<file path="src/rtl/disp_cmd_pkg.sv">
// Shared opcode values, FSM state encoding and opcode helpers for the display-command
// fetch sequencer.
package disp_cmd_pkg;

    localparam logic [7:0] OP_NOP    = 8'h00;
    localparam logic [7:0] OP_SET_FG = 8'h01;
    localparam logic [7:0] OP_SET_BG = 8'h02;
    localparam logic [7:0] OP_MOVE   = 8'h03;
    localparam logic [7:0] OP_PUTC   = 8'h04;
    localparam logic [7:0] OP_CLEAR  = 8'h05;

    typedef enum logic [2:0] {
        ST_FETCH   = 3'd0,
        ST_STROBE  = 3'd1,
        ST_RECOVER = 3'd2,
        ST_DECODE  = 3'd3,
        ST_ISSUE   = 3'd4
    } state_t;

    function automatic logic [3:0] arg_count(input logic [7:0] opcode);
        case (opcode)
            OP_SET_FG, OP_SET_BG, OP_MOVE: arg_count = 4'd2;
            OP_PUTC:                       arg_count = 4'd1;
            default:                       arg_count = 4'd0;
        endcase
    endfunction

    function automatic logic is_valid_op(input logic [7:0] opcode);
        is_valid_op = (opcode <= OP_CLEAR);
    endfunction

endpackage

</file>
<file path="src/rtl/disp_cmd_if.sv">
// Command handshake between the fetch sequencer (master) and the VGA datapath (slave).
interface disp_cmd_if;
    logic       op_valid;
    logic [2:0] op_code;
    logic [7:0] op_arg0;
    logic [7:0] op_arg1;
    logic       op_ready;

    modport master (output op_valid, op_code, op_arg0, op_arg1, input op_ready);
    modport slave  (input op_valid, op_code, op_arg0, op_arg1, output op_ready);
endinterface

</file>
<file path="src/rtl/disp_cmd_sync.sv">
// Multi-flop synchronizer for the asynchronous FIFO empty flag; resets to 0 (empty).
module disp_cmd_sync #(
    parameter int STAGES = 2
) (
    input  logic clk,
    input  logic rst,
    input  logic d,
    output logic q
);
    logic [STAGES-1:0] sync_reg;

    genvar gi;
    generate
        for (gi = 0; gi < STAGES; gi++) begin : g_stage
            if (gi == 0) begin : g_first
                always_ff @(posedge clk or posedge rst) begin
                    if (rst) sync_reg[gi] <= 1'b0;
                    else     sync_reg[gi] <= d;
                end
            end else begin : g_next
                always_ff @(posedge clk or posedge rst) begin
                    if (rst) sync_reg[gi] <= 1'b0;
                    else     sync_reg[gi] <= sync_reg[gi-1];
                end
            end
        end
    endgenerate

    assign q = sync_reg[STAGES-1];
endmodule

</file>
<file path="src/rtl/disp_cmd_ctrl.sv">
// Display-command FIFO fetch sequencer: strobes bytes out of the FIFO, assembles commands,
// issues them over a valid/ready handshake. Optional argument timeout: DISP_CMD_TIMEOUT_EN.
module disp_cmd_ctrl
    import disp_cmd_pkg::*;
#(
    parameter int RD_PULSE_CYCLES   = 3,
    parameter int RD_RECOVER_CYCLES = 3,
    parameter int TIMEOUT_CYCLES    = 65535
) (
    input  logic             clk,
    input  logic             rst,
    input  logic [7:0]       disp_cmd_in,
    input  logic             nef_in,
    output logic             disp_cmd_rd,
    disp_cmd_if.master       op,
    output logic             bad_cmd,
    output logic             busy
);
    localparam logic [3:0] PULSE_LAST   = 4'(RD_PULSE_CYCLES);
    localparam logic [3:0] RECOVER_LAST = 4'(RD_RECOVER_CYCLES);

    generate
        if (RD_PULSE_CYCLES < 1 || RD_PULSE_CYCLES > 15 ||
            RD_RECOVER_CYCLES < 3 || RD_RECOVER_CYCLES > 15 ||
            TIMEOUT_CYCLES < 1 || TIMEOUT_CYCLES > 65535) begin : g_bad_param
            $error("disp_cmd_ctrl: parameter out of range");
        end
    endgenerate

    logic       nef_s;
    state_t     state_reg;
    logic [3:0] phase_cnt_reg;
    logic [3:0] args_left_reg;
    logic [7:0] byte_reg;
    logic       rd_reg;
    logic       bad_reg;
    logic       op_valid_reg;
    logic [2:0] op_code_reg;
    logic [7:0] arg0_reg;
    logic [7:0] arg1_reg;
`ifdef DISP_CMD_TIMEOUT_EN
    localparam logic [15:0] TIMEOUT_LAST = 16'(TIMEOUT_CYCLES);
    logic [15:0] timer_reg;
`endif

    disp_cmd_sync #(.STAGES(2)) u_nef_sync (
        .clk (clk),
        .rst (rst),
        .d   (nef_in),
        .q   (nef_s)
    );

    always_ff @(posedge clk or posedge rst) begin
        if (rst) begin
            state_reg     <= ST_FETCH;
            phase_cnt_reg <= 4'd0;
            args_left_reg <= 4'd0;
            byte_reg      <= 8'h00;
            rd_reg        <= 1'b1;
            bad_reg       <= 1'b0;
            op_valid_reg  <= 1'b0;
            op_code_reg   <= 3'd0;
            arg0_reg      <= 8'h00;
            arg1_reg      <= 8'h00;
`ifdef DISP_CMD_TIMEOUT_EN
            timer_reg     <= 16'd0;
`endif
        end else begin
            bad_reg <= 1'b0;
            case (state_reg)
                ST_FETCH: begin
`ifdef DISP_CMD_TIMEOUT_EN
                    // A stalled partial command is abandoned so the stream can resync.
                    if (args_left_reg != 4'd0 && timer_reg == TIMEOUT_LAST) begin
                        bad_reg       <= 1'b1;
                        args_left_reg <= 4'd0;
                        timer_reg     <= 16'd0;
                    end else if (nef_s) begin
                        state_reg     <= ST_STROBE;
                        rd_reg        <= 1'b0;
                        phase_cnt_reg <= 4'd1;
                        timer_reg     <= 16'd0;
                    end else if (args_left_reg != 4'd0) begin
                        timer_reg     <= timer_reg + 16'd1;
                    end
`else
                    if (nef_s) begin
                        state_reg     <= ST_STROBE;
                        rd_reg        <= 1'b0;
                        phase_cnt_reg <= 4'd1;
                    end
`endif
                end
                ST_STROBE: begin
                    if (phase_cnt_reg == PULSE_LAST) begin
                        byte_reg      <= disp_cmd_in;
                        rd_reg        <= 1'b1;
                        state_reg     <= ST_RECOVER;
                        phase_cnt_reg <= 4'd1;
                    end else begin
                        phase_cnt_reg <= phase_cnt_reg + 4'd1;
                    end
                end
                ST_RECOVER: begin
                    if (phase_cnt_reg == RECOVER_LAST) begin
                        state_reg     <= ST_DECODE;
                        phase_cnt_reg <= 4'd0;
                    end else begin
                        phase_cnt_reg <= phase_cnt_reg + 4'd1;
                    end
                end
                ST_DECODE: begin
                    state_reg <= ST_FETCH;
                    if (args_left_reg == 4'd0) begin
                        if (!is_valid_op(byte_reg)) begin
                            bad_reg <= 1'b1;
                        end else begin
                            op_code_reg   <= byte_reg[2:0];
                            arg0_reg      <= 8'h00;
                            arg1_reg      <= 8'h00;
                            args_left_reg <= arg_count(byte_reg);
                            if (byte_reg != OP_NOP && arg_count(byte_reg) == 4'd0) begin
                                state_reg    <= ST_ISSUE;
                                op_valid_reg <= 1'b1;
                            end
                        end
                    end else begin
                        // Remaining count equal to the full count means this is the first argument.
                        if (args_left_reg == arg_count({5'b00000, op_code_reg}))
                            arg0_reg <= byte_reg;
                        else
                            arg1_reg <= byte_reg;
                        args_left_reg <= args_left_reg - 4'd1;
                        if (args_left_reg == 4'd1) begin
                            state_reg    <= ST_ISSUE;
                            op_valid_reg <= 1'b1;
                        end
                    end
                end
                ST_ISSUE: begin
                    if (op.op_ready) begin
                        op_valid_reg <= 1'b0;
                        state_reg    <= ST_FETCH;
                    end
                end
                default: state_reg <= ST_FETCH;
            endcase
        end
    end

    assign disp_cmd_rd = rd_reg;
    assign bad_cmd     = bad_reg;
    assign busy        = (state_reg != ST_FETCH) && (args_left_reg == 4'd0);
    assign op.op_valid = op_valid_reg;
    assign op.op_code  = op_code_reg;
    assign op.op_arg0  = arg0_reg;
    assign op.op_arg1  = arg1_reg;
endmodule
</file>
<file path="src/flat_wrapper.sv">
// flat-port wrapper written by rule: the top's interface ports become plain ports
module disp_cmd_ctrl_flat import disp_cmd_pkg::*;
#(
    parameter int RD_PULSE_CYCLES   = 3,
    parameter int RD_RECOVER_CYCLES = 3,
    parameter int TIMEOUT_CYCLES    = 65535
)
  (clk, rst, disp_cmd_in, nef_in, disp_cmd_rd, bad_cmd, busy, op_op_valid, op_op_code, op_op_arg0, op_op_arg1, op_op_ready);
  disp_cmd_if op_i ();
  input  logic clk;
  input  logic rst;
  input  logic [7:0] disp_cmd_in;
  input  logic nef_in;
  output logic disp_cmd_rd;
  output logic bad_cmd;
  output logic busy;
  output wire logic [$bits(op_i.op_valid)-1:0] op_op_valid;
  output wire logic [$bits(op_i.op_code)-1:0] op_op_code;
  output wire logic [$bits(op_i.op_arg0)-1:0] op_op_arg0;
  output wire logic [$bits(op_i.op_arg1)-1:0] op_op_arg1;
  input wire logic [$bits(op_i.op_ready)-1:0] op_op_ready;
  assign op_op_valid = op_i.op_valid;
  assign op_op_code = op_i.op_code;
  assign op_op_arg0 = op_i.op_arg0;
  assign op_op_arg1 = op_i.op_arg1;
  assign op_i.op_ready = op_op_ready;
  disp_cmd_ctrl #(.RD_PULSE_CYCLES(RD_PULSE_CYCLES), .RD_RECOVER_CYCLES(RD_RECOVER_CYCLES), .TIMEOUT_CYCLES(TIMEOUT_CYCLES)) u_core (.clk(clk), .rst(rst), .disp_cmd_in(disp_cmd_in), .nef_in(nef_in), .disp_cmd_rd(disp_cmd_rd), .op(op_i), .bad_cmd(bad_cmd), .busy(busy));
endmodule
</file>
<file path="config.mk">
export PLATFORM = asap7
export DESIGN_NAME = disp_cmd_ctrl_flat
export DESIGN_NICKNAME = d
export VERILOG_FILES = /design/src/rtl/disp_cmd_pkg.sv /design/src/rtl/disp_cmd_if.sv /design/src/rtl/disp_cmd_sync.sv /design/src/rtl/disp_cmd_ctrl.sv /design/src/flat_wrapper.sv
export SDC_FILE = /design/constraint.sdc
export NUM_CORES = 1
export LEC_CHECK = 0
export ABC_AREA = 1
export BUFFER_PORTS_ARGS = -buffer_cell BUFx2_ASAP7_75t_R
export CAP_MARGIN = 40
export CORE_UTILIZATION = 63
export CORNER = TC
export DETAILED_ROUTE_END_ITERATION = 7
export GPL_TIMING_DRIVEN = 0
export PLACE_DENSITY = 0.95
export SLEW_MARGIN = 10
export SYNTH_ARGS = -nofsm -noshare
export SYNTH_HDL_FRONTEND = slang
export SYNTH_HIERARCHICAL = 1
export SYNTH_MINIMUM_KEEP_SIZE = 0
export SYNTH_SLANG_ARGS = --single-unit
</file>
<file path="constraint.sdc">
# times in ps, capacitances in fF
create_clock -name clk -period 670 [get_ports clk]
set_clock_uncertainty 10 [all_clocks]
set_input_delay 67 -clock clk [delete_from_list [all_inputs] [get_ports clk]]
set_output_delay 67 -clock clk [all_outputs]
set_load 2 [all_outputs]
</file>
After elaboration in Yosys (flattened, before gate mapping). Index checks and enable logic that the tools add are counted.

Register bits after elaboration: 43. Output and inout bits: 23. Word-level logic and storage cells: 99.

Add/subtract/negate cells: 2. $lt $le $gt $ge: 1. Eq/ne operators: 24. Muxes and demuxes: 38. Reduce and logical (&&, ||, !) cells: 22.

Operators with widths (count): two-way mux 8 bit (5); two-way mux 4 bit (9); two-way mux 3 bit (8); == test 8 x 2 -> 1 bit (second input constant) (2); case mux 3 bit (5 select lines) (1); == test 3 x 2 -> 1 bit (second input constant) (4); case mux 4 bit (3 select lines) (1); AND reduction 3 bit (4); two-way mux 1 bit (10); == test 8 x 1 -> 1 bit (second input constant) (1); == test 8 x 3 -> 1 bit (second input constant) (1); <= comparator 8 x 3 -> 1 bit (second input constant) (1); zero test 4 bit (2); case mux 2 bit (2 select lines) (2); nonzero test 8 bit (1); == test 3 x 1 -> 1 bit (second input constant) (2); == test 3 bit (second input constant) (2); != test 2 x 1 -> 1 bit (second input constant) (3); != test 2 bit (second input constant) (3); != test 3 bit (second input constant) (2); AND reduction 2 bit (3); nonzero test 2 bit (3); nonzero test 3 bit (2); OR reduction 3 bit (2); 11 further kinds (13).

Logic depth before layout (Yosys ltp). Gate-level depths: netlist of the first run.

Depth after elaboration: 12. Depth in mapped cells: 9.

Modules after synthesis. Netlist of the first run, hierarchy kept.

Modules (own cells, without submodules): disp_cmd_ctrl (instances 1, cells an instance 254, area an instance 34.540 µm²); disp_cmd_sync (instances 1, cells an instance 6, area an instance 1.021 µm²).

Worst setup path before layout of the first run. OpenSTA, ideal clock, no wires.

Path kind: reg2out. Start point: register u_core.args_left_reg[1]. End point: output busy. Data arrival time: 210.7 ps. Required time: 593.0 ps. Path slack: 382.3 ps. Cell stages (with the launch flop): 5. Path buffers: 1. Path through: DFFASRHQNx1 NAND2x1 NOR2x2 BUFx2 OA21x2.

Longest elaborated chain between the ends: 2.

RTL lines: from (decl) (line disp_cmd_ctrl.sv:33) `logic [3:0] args_left_reg;`; from (signal assigned) (line disp_cmd_ctrl.sv:121) `args_left_reg <= arg_count(byte_reg);`; from (signal assigned) (line disp_cmd_ctrl.sv:133) `args_left_reg <= args_left_reg - 4'd1;`; zero test 4 bit (line disp_cmd_ctrl.sv:153) `assign busy = (state_reg != ST_FETCH) && (args_left_reg == 4'd0);`; logical AND 1 bit (line disp_cmd_ctrl.sv:153); to (decl) (line flat_wrapper.sv:16) `output logic busy;`.

Every way passes these cells.

Final worst setup path of the first run. Same ends and word-level chain as after synthesis.

==> qor.csv, run 1 <==
stage,metric,value,unit
synth,Synth Cell Area,35.6,µm²
grt,GR Util All Layers,8.33,%
worst_setup_path,Critical Path AT,308,ps
power_and_ir_drop,Pint,0.000203,W
clock_network,cts bufs inserted,5,
worst_setup_path,Worst setup SP type,flop,
finish,fill cell count,277,
synth,top cells by instance count after synthesis,"48 x INVx1, 43 x DFFASRHQNx1, 35 x NOR2x1, 32 x NAND2x1, 26 x AOI21x1",
synth,cell taking the most area after synthesis,DFFASRHQNx1,
clock_network,CTS tree,built,
clock_network,H-tree depth,2,
route,drt first pass iters,3,
timing,final worst slack,285,ps
finish,share of cells above drive strength 1,22.7,%
route,DRT antenna net count,0,
timing,final hold vios,0,
die,DIE HEIGHT,9.51,µm
clock_network,clock root buffer,BUFx2,
power_and_ir_drop,Clk pwr share,8.1,%
synth,Synth Flop Type,DFFASRHQNx1,
clock_network,clk sinks,43,
route,WL M4,57,µm
power_and_ir_drop,Comb power frac,57.4,%
synth,Synth area leaders,"DFFASRHQNx1 46%, NOR2x1 8.6%, AOI21x1 8.5%",
placed_design,dpl hpwl,461,µm
route,post-DR wirelength/cell,1.40,µm
route,Vias/cell,5.77,
timing,period utilization,57.5,%
timing,Max Slew Vio Count,0,
power_and_ir_drop,switch share,46.6,%
placed_design,placed cell areas,41.6,µm²
outcome,status,finished clean,
worst_setup_path,largest fanout on the critical path,10,
worst_setup_path,slowest cell delay on critical path,81,ps
finish,Finished Cell Area,42.2,µm²
die,die span in x,9.51,µm
clock_network,"Clk Latency, worst-skew pair",53,ps
timing,maximum clock frequency,2600,MHz
timing,Hold WS,15.7,ps
synth,ys async rst share,100,%
worst_setup_path,Crit Path Class,flop to primary output,
die,Core ar.,54.3,µm²
placed_design,Port Buffers,34,
route,DRT iter0 DRCs,29,
finish,area grow syn2layout,18.7,%
synth,most frequent cell after synthesis,INVx1,
power_and_ir_drop,Pwr per Cell Area,9020,nW/µm²
synth,top-area cell type share of the netlist area,45.8,%
synth,Synth cell types,26,
timing,Slew headroom,65.2,%
die,I/O pins,35,
power_and_ir_drop,Leak,29.1,nW
route,WL final,558,µm
job,max-cap violations,0,
grt,largest net degree at the start of global routing,26,
clock_network,post-CTS setup buffers,0,
finish,Total Nets Final,357,
power_and_ir_drop,maximum VDD drop,0.00219,V
grt,first-pass GRT wire length,955,µm
synth,Mapped Cells,260,
timing,setup TNS,0,ps
finish,Final Non-Filler Cells,398,
worst_setup_path,critical path's slowest cell,DFFASRHQNx1,
placed_design,placed insts,390,
worst_setup_path,r2r worst-path depth,6,
route,vias,2297,
synth,post-synthesis sequential area ratio,45.8,%
synth,Yosys reg bits,43,
clock_network,buffer depth of the longest clock path,2,
synth,Yosys warning count,34,
clock_network,Clock transition at path regs,34,ps
route,WL M3,292,µm
worst_setup_path,cell repeated most along the worst path,BUFx2,
power_and_ir_drop,NetSw,0.000177,W
route,M2 Wirelength,192,µm
timing,final setup fails,0,
placed_design,dpl ws,348,ps
timing,Tmin final,385,ps
worst_setup_path,crit path cell chain,NAND2x1 > NOR2x2 > BUFx2 > OA21x2 > BUFx2,
die,row cnt,27,
die,die area,90.5,µm²
timing,Worst-Margin Slew,111,ps
placed_design,gp weighted congestion,0.512,
worst_hold_path,HP Class,input port to asynchronous set/reset pin,
grt,vias in the first global route,2202,
route,# DRC,0,
power_and_ir_drop,sequential share of power,34.5,%
finish,Antenna diodes,0,
grt,total global routing overflow,0,
timing,unrepaired setup endpoints after global routing,false,
die,Initial Utilization,65.5,%
worst_setup_path,"Req. time, crit path",593,ps
worst_setup_path,Worst setup EP type,primary output,
synth,"Avg Cell Area, Syn",0.137,µm²
-- cells by family (layout without fill, tap and decap cells) --
family / after synthesis / after routing / share of synthesized area [%]
flops: 43 / 43 / 45.8
other cells: 2 / 43 / 0.246
compound gates: 60 / 60 / 18.6
buf+inv: 61 / 104 / 9.51
xor+xnor: 3 / 3 / 1.35
simple gates: 91 / 91 / 24.5
-- per-layer routing --
metal | up-vias | GRT usage, % | part of all wire (%)
M2 | 1250 | 17.5 | 34
M1 | 916 | - | -
M6 | 0 | 0 | 0
M3 | 113 | 17.4 | 52
M4 | 18 | 3.26 | 10
M5 | 0 | 2.59 | 2.7
M7 | - | 0 | 0
-- power by group through the flow --
stage	combinational, W	clock, W	sequential (W)
5_1_grt	0.000230	0.0000329	0.000134
4_1_cts	0.000220	0.0000311	0.000132
3_5_place_dp	0.000219	0	0.000134
3_3_place_gp	0.000214	0	0.000133
2_1_floorplan	0.000183	0	0.000130
6_report	0.000219	0.0000307	0.000131
-- worst max-delay path, delay by kind of cell, from the launching register on --
kind	cells	cell delay [ps]
AO/OA/AOI/OAI	1	27
AND/OR/NAND/NOR	2	76
buffers and inverters	2	68
flip-flops	1	81
-- cell usage in the layout, fill, tap and decap left out, types with 7 or more instances in the layout --
master       synthesis  layout
AO21x1              13      13
NOR2x1              35      35
INVx1               48      47
BUFx2                2      44
DFFASRHQNx1         43      43
AOI21x1             26      26
TIEHIx1              2      43
NAND2x1             32      32
AND2x2               7       7
OAI21x1             13      13
-- what timing repair did --
action | 4_1_cts | 5_1_grt
gates resized for setup | 0 | 0
hold buffers | 2 | 0
endpoints found under the hold margin | 3 | 0
-- area by class of cell --
type                       count  area (µm²)  area share [%]
tie                           43        1.88            4.46
sequential                    43        16.3            38.6
timing repair buffer          37        2.83            6.70
tap                           54        1.57            3.73
multi-input combinational    154        15.8            37.4
clock buffer                   6       0.437            1.04
buffer                         7       0.875            2.07
inverter                      54        2.52            5.98
-- path summary, 6_finish.rpt --
| check | to | slack (ps) | from |
|---|---|---|---|
| max in group asynchronous | u_core/op.op_arg0[6] | 525 | rst |
| setup reg to reg | u_core/op.op_arg1[7] | 368 | u_core/args_left_reg[1] |
| hold / removal | u_core/u_nef_sync/q | 16 | rst |
| min in group clk | u_core/u_nef_sync/sync_reg[0] | 16 | nef_in |
| hold reg to reg | u_core/u_nef_sync/q | 40 | u_core/u_nef_sync/sync_reg[0] |
| setup / recovery | busy | 285 | u_core/args_left_reg[1] |
-- stage by stage --
step,power (W),utilization (%)
3_3_place_gp,0.000347,76.2
3_5_place_dp,0.000353,76.6
6_report,0.000381,77.7
5_1_grt,0.000396,77.7
2_1_floorplan,0.000314,-
4_1_cts,0.000382,77.7
No activity file was read; power rests on OpenSTA's default activity.
==> run 2, diff against run 1 <==
--- a/config.mk
+++ b/config.mk
@@ -8,11 +8,11 @@
 export ABC_AREA = 1
 export BUFFER_PORTS_ARGS = -buffer_cell BUFx2_ASAP7_75t_R
 export CAP_MARGIN = 40
-export CORE_UTILIZATION = 63
+export CORE_UTILIZATION = 58
 export CORNER = TC
 export DETAILED_ROUTE_END_ITERATION = 7
 export GPL_TIMING_DRIVEN = 0
-export PLACE_DENSITY = 0.95
+export PLACE_DENSITY = 0.92
 export SLEW_MARGIN = 10
 export SYNTH_ARGS = -nofsm -noshare
 export SYNTH_HDL_FRONTEND = slang
==> constraint.sdc (replaced) <==
# times in ps, capacitances in fF
create_clock -name clk -period 388 [get_ports clk]
set_clock_uncertainty 10 [all_clocks]
set_input_delay 38.8 -clock clk [delete_from_list [all_inputs] [get_ports clk]]
set_output_delay 38.8 -clock clk [all_outputs]
set_load 2 [all_outputs]
==> run 2 against run 1 <==
Global-route usage down 0.41 points. Sequential power up 73%. Final cell count up 4.0%. Clock-buffer cell count up 2. Clock power up 130%. Via count up 4.1%. Critical endpoint unchanged.
==> qor.csv, run 2 (synthesized netlist as in run 1, its figures left out) <==
stage,metric,value,unit
worst_setup_path,FF-to-FF End,u_core/op.op_arg1[0],
outcome,status,finished clean,
route,M2 Wirelength,205,µm
route,# DRC,0,
grt,GR Util All Layers,7.92,%
finish,Antenna diodes,0,
route,Vias/cell,5.78,
route,WL M3,304,µm
finish,Total Nets Final,369,
worst_setup_path,largest fanout on the critical path,10,
worst_setup_path,crit path cell chain,NAND2x1 > NOR2x2 > BUFx2 > OA21x2 > BUFx2,
clock_network,Clock transition at path regs,37,ps
timing,maximum clock frequency,2770,MHz
clock_network,CTS tree,built,
placed_design,dpl hpwl,465,µm
die,die span in x,9.83,µm
power_and_ir_drop,Pwr per Cell Area,15600,nW/µm²
worst_setup_path,crit-path leading delay family,flip-flops,
timing,Max Slew Vio Count,0,
worst_setup_path,r2r setup slk,82,ps
timing,setup TNS,0,ps
route,vias,2391,
grt,vias in the first global route,2303,
worst_setup_path,critical path's slowest cell,DFFASRHQNx1,
placed_design,dpl ws,87.9,ps
placed_design,gp weighted congestion,0.514,
finish,Final Non-Filler Cells,414,
route,WL final,583,µm
worst_setup_path,slowest cell delay on critical path,84,ps
finish,"commonest non-fill, non-tap cell in the layout",BUFx2,
worst_setup_path,reg-to-reg startpoint,u_core/args_left_reg[1],
die,Core ar.,58.8,µm²
worst_setup_path,Crit Path Class,flop to primary output,
route,DRT antenna net count,0,
job,max-cap violations,0,
clock_network,H-tree depth,2,
die,DIE HEIGHT,9.83,µm
finish,area grow syn2layout,22.3,%
timing,Tmin final,361,ps
power_and_ir_drop,Leak,30.4,nW
route,drt first pass iters,4,
worst_setup_path,Worst setup SP type,flop,
worst_setup_path,r2r worst-path depth,6,
worst_setup_path,Critical Path AT,313,ps
route,DRT iter0 DRCs,29,
timing,Slew headroom,68.5,%
clock_network,cts bufs inserted,5,
worst_setup_path,Worst setup EP type,primary output,
clock_network,post-CTS setup buffers,0,
timing,Worst-Margin Slew,101,ps
route,post-DR wirelength/cell,1.41,µm
timing,final worst slack,26.5,ps
finish,share of cells above drive strength 1,25.7,%
worst_hold_path,hold path start,disp_cmd_in[5],
placed_design,placed insts,392,
power_and_ir_drop,maximum VDD drop,0.00443,V
worst_setup_path,cell repeated most along the worst path,BUFx2,
placed_design,Port Buffers,34,
clock_network,"Clk Latency, worst-skew pair",55,ps
route,WL M4,55,µm
finish,fill cell count,313,
worst_setup_path,Buf/Inv on CP,2,
die,Initial Utilization,60.5,%
grt,first-pass GRT wire length,996,µm
clock_network,buffer depth of the longest clock path,2,
timing,period utilization,93.2,%
worst_hold_path,HP Class,input port to flop,
die,row cnt,28,
timing,Hold WS,4.16,ps
finish,final design utilization,74.0,%
die,I/O pins,35,
worst_hold_path,Hold Path Depth,3,
finish,most frequent cells in the layout,"57 x BUFx2, 47 x INVx1, 43 x DFFASRHQNx1, 43 x TIEHIx1, 35 x NOR2x1",
clock_network,clk sinks,43,
route,highest routed metal layer,M5,
clock_network,clock root buffer,BUFx2,
worst_setup_path,"Req. time, crit path",339,ps
die,die area,96.6,µm²
timing,unrepaired setup endpoints after global routing,false,
clock_network,# resized after CTS,0,
timing,final setup fails,0,
timing,final hold vios,0,
grt,total global routing overflow,0,
worst_hold_path,WHS Endpoint,u_core/byte_reg[5],
grt,largest net degree at the start of global routing,23,
## run 2: cell types whose count changed in the layout (fill, tap and decap cells not counted), sizes merged
cell / delta
BUF: +14
## run 2: per-layer routing
metal	vias to the layer above	track usage [%]
M7	-	0
M6	0	0
M5	0	2.43
M4	22	3.00
M3	119	16.7
M2	1308	16.6
M1	942	-
## run 2: worst min-delay path, delay by kind of cell
kind	cells	cell delay (ps)
AOI/OAI and AO/OA	1	20
buffers and inverters	2	32
## run 2: timing repair
item                                    4_1_cts  5_1_grt
hold buffers                                 13        1
endpoints found under the setup margin        0        0
endpoints found under the hold margin        29        2
## run 2: power by group
part	switching, W	total, W	internal, W
logic	0.000229	0.000381	0.000152
registers	0.0000410	0.000226	0.000185
clock network	0.0000404	0.0000693	0.0000289
total	0.000311	0.000676	0.000366
## run 2: metrics by stage
stage	power [W]	instance area, µm²
4_1_cts	0.000678	43.4
3_5_place_dp	0.000609	41.7
3_3_place_gp	0.000601	41.5
5_1_grt	0.000704	43.5
6_report	0.000676	43.5
2_1_floorplan	0.000541	37.4
## run 2: layout make-up
cell class | count | area [µm²] | share of cell area, %
inverter | 54 | 2.52 | 5.80
tie | 43 | 1.88 | 4.33
tap | 56 | 1.63 | 3.76
clock buffer | 8 | 0.714 | 1.64
multi-input combinational | 154 | 15.8 | 36.3
buffer | 7 | 0.875 | 2.01
timing repair buffer | 49 | 3.76 | 8.65
sequential | 43 | 16.3 | 37.5
## run 2: worst max-delay path by stage
stage,slack (ps),cells past startpoint,from,to
3_5_place_dp,88,6,u_core/args_left_reg[1],u_core/op.op_arg1[0]
4_1_cts,28,5,u_core/args_left_reg[1],busy
6_report,27,5,u_core/args_left_reg[1],busy
2_1_floorplan,112,6,u_core/args_left_reg[1],u_core/op.op_arg1[0]
5_1_grt,16,5,u_core/args_left_reg[1],busy
3_3_place_gp,90,6,u_core/args_left_reg[1],u_core/op.op_arg1[0]
==> run 3, diff against run 2 <==
--- a/config.mk
+++ b/config.mk
@@ -12,7 +12,7 @@
 export CORNER = TC
 export DETAILED_ROUTE_END_ITERATION = 7
 export GPL_TIMING_DRIVEN = 0
-export PLACE_DENSITY = 0.92
+export PLACE_DENSITY = 0.88
 export SLEW_MARGIN = 10
 export SYNTH_ARGS = -nofsm -noshare
 export SYNTH_HDL_FRONTEND = slang
==> run 3 against run 2 <==
First-iteration DRC count rose by 79%. Sequential share of layout area fell by 0.050 points. Critical path depth did not move. Global-route usage rose by 0.25 points. Sequential cell count did not move. Register-to-register slack got worse by 4 ps. Highest routed layer unchanged. Clock power rose by 1%. Combinational power barely moved. Power rose by 0.19%. Worst hold slack improved by 0.47 ps.
==> qor.csv, run 3 (synthesized netlist as in run 1, its figures left out) <==
stage,metric,value,unit
outcome,status,finished clean,
placed_design,dpl hpwl,478,µm
worst_setup_path,Critical Path AT,315,ps
route,Vias/cell,5.81,
job,max-cap violations,0,
placed_design,placed cell areas,41.8,µm²
timing,final worst slack,23.9,ps
worst_setup_path,slowest cell delay on critical path,85,ps
worst_setup_path,crit-path leading delay family,flip-flops,
clock_network,clk sinks,43,
worst_setup_path,largest fanout on the critical path,10,
finish,"commonest non-fill, non-tap cell in the layout",BUFx2,
grt,total global routing overflow,0,
die,I/O pins,35,
die,row cnt,28,
timing,Worst-Margin Slew,102,ps
clock_network,CTS tree,built,
worst_setup_path,Worst setup SP type,flop,
placed_design,dpl ws,85.2,ps
die,DIE HEIGHT,9.83,µm
die,Core ar.,58.8,µm²
finish,fill cell count,310,
worst_setup_path,critical path's slowest cell,DFFASRHQNx1,
die,die span in x,9.83,µm
placed_design,Port Buffers,34,
finish,most frequent cells in the layout,"57 x BUFx2, 47 x INVx1, 43 x DFFASRHQNx1, 43 x TIEHIx1, 35 x NOR2x1",
route,post-DR wirelength/cell,1.46,µm
route,# DRC,0,
finish,Total Nets Final,369,
power_and_ir_drop,Leak,30.5,nW
power_and_ir_drop,maximum VDD drop,0.00349,V
route,vias,2406,
worst_setup_path,crit path cell chain,NAND2x1 > NOR2x2 > BUFx2 > OA21x2 > BUFx2,
grt,first-pass GRT wire length,1030,µm
power_and_ir_drop,sequential share of power,33.2,%
die,Initial Utilization,60.5,%
timing,Max Slew Vio Count,0,
clock_network,H-tree depth,2,
timing,period utilization,93.9,%
worst_hold_path,HP Class,input port to flop,
worst_setup_path,cell repeated most along the worst path,BUFx2,
die,die area,96.6,µm²
power_and_ir_drop,Clk pwr share,10.3,%
clock_network,# resized after CTS,0,
timing,final hold vios,0,
clock_network,clock root buffer,BUFx2,
placed_design,gp weighted congestion,0.515,
power_and_ir_drop,switch share,46.0,%
worst_hold_path,Hold Path Depth,3,
grt,vias in the first global route,2342,
finish,area grow syn2layout,22.4,%
power_and_ir_drop,total power,0.000678,W
timing,unrepaired setup endpoints after global routing,false,
finish,share of cells above drive strength 1,25.7,%
grt,largest net degree at the start of global routing,27,
route,WL final,604,µm
route,drt first pass iters,2,
route,DRT antenna net count,0,
grt,GR Util All Layers,8.17,%
timing,final setup fails,0,
finish,Finished Cell Area,43.5,µm²
timing,Slew headroom,68.2,%
timing,setup TNS,0,ps
power_and_ir_drop,Pwr per Cell Area,15600,nW/µm²
worst_setup_path,"Req. time, crit path",339,ps
worst_setup_path,Worst setup EP type,primary output,
power_and_ir_drop,NetSw,0.000312,W
worst_setup_path,Buf/Inv on CP,2,
power_and_ir_drop,Pint,0.000366,W
worst_setup_path,r2r worst-path depth,6,
power_and_ir_drop,Comb power frac,56.4,%
clock_network,cts bufs inserted,5,
timing,maximum clock frequency,2750,MHz
clock_network,"Clk Latency, worst-skew pair",55,ps
worst_setup_path,Crit Path Class,flop to primary output,
finish,Antenna diodes,0,
clock_network,buffer depth of the longest clock path,2,
route,DRT iter0 DRCs,52,
timing,Tmin final,364,ps
worst_setup_path,cell depth of the worst setup path,5,
clock_network,Clock transition at path regs,39,ps
==> run 3: changes by cell type in the layout (fill, tap and decap cells not counted) <==
cell | previous run | this run
BUFx16f | 0 | 1
BUFx12f | 2 | 1
==> run 3: what timing repair did <==
action / 4_1_cts / 5_1_grt
endpoints found under the hold margin: 26 / 0
hold buffers: 14 / 0
setup buffers: 0 / 0
==> run 3: path summary, 6_finish.rpt <==
| path | slack (ps) | startpoint | to |
|---|---|---|---|
| setup / recovery | 24 | u_core/args_left_reg[1] | busy |
| hold / removal | 5 | disp_cmd_in[5] | u_core/byte_reg[5] |
| setup reg to reg | 78 | u_core/args_left_reg[1] | u_core/op.op_arg1[7] |
| hold reg to reg | 42 | u_core/u_nef_sync/sync_reg[0] | u_core/u_nef_sync/q |
| max in group asynchronous | 276 | rst | u_core/op.op_arg1[3] |
| min in group asynchronous | 19 | rst | u_core/phase_cnt_reg[3] |
==> run 3: power groups by stage <==
| stage | logic [W] | clock network (W) | registers (W) |
|---|---|---|---|
| CTS | 0.000384 | 0.0000708 | 0.000225 |
| floorplan | 0.000316 | 0 | 0.000225 |
| global placement | 0.000372 | 0 | 0.000229 |
| global route | 0.000402 | 0.0000738 | 0.000228 |
| finish | 0.000382 | 0.0000701 | 0.000225 |
| detailed placement | 0.000381 | 0 | 0.000230 |
==> run 3: through the flow <==
step                hold slack, ps  util, %  cells
finish                        4.63     74.1    414
global route                  1.41     74.1    414
CTS                           2.11     74.1    414
detailed placement            32.7     71.1    392
global placement              31.4     70.5    391
floorplan                     10.6        -    301
==> run 3: final cells by class <==
type | count | area [µm²] | share of cell area (%)
plain buffers | 7 | 0.875 | 2.01
repair buffers | 49 | 3.82 | 8.77
inverters | 54 | 2.52 | 5.79
clock buffers | 8 | 0.714 | 1.64
well taps | 56 | 1.63 | 3.75
multi-input cells | 154 | 15.8 | 36.3
tie cells | 43 | 1.88 | 4.32
flip-flops and latches | 43 | 16.3 | 37.4
==> run 3: worst register-to-register path: stages, from the launching register on <==
cell,delay (ps)
DFFASRHQNx1,85
NAND2x1,42
NOR2x2,35
AOI21x1,39
NAND2x2,33
BUFx12f,32
OAI21x1,15
==> run 3: per-layer routing <==
layer	track usage, %	vias up	wire, µm
M7	0	-	0
M6	0	0	0
M5	2.17	0	12
M4	3.12	19	59
M3	17.4	133	316
M2	17.2	1312	216
M1	-	942	-
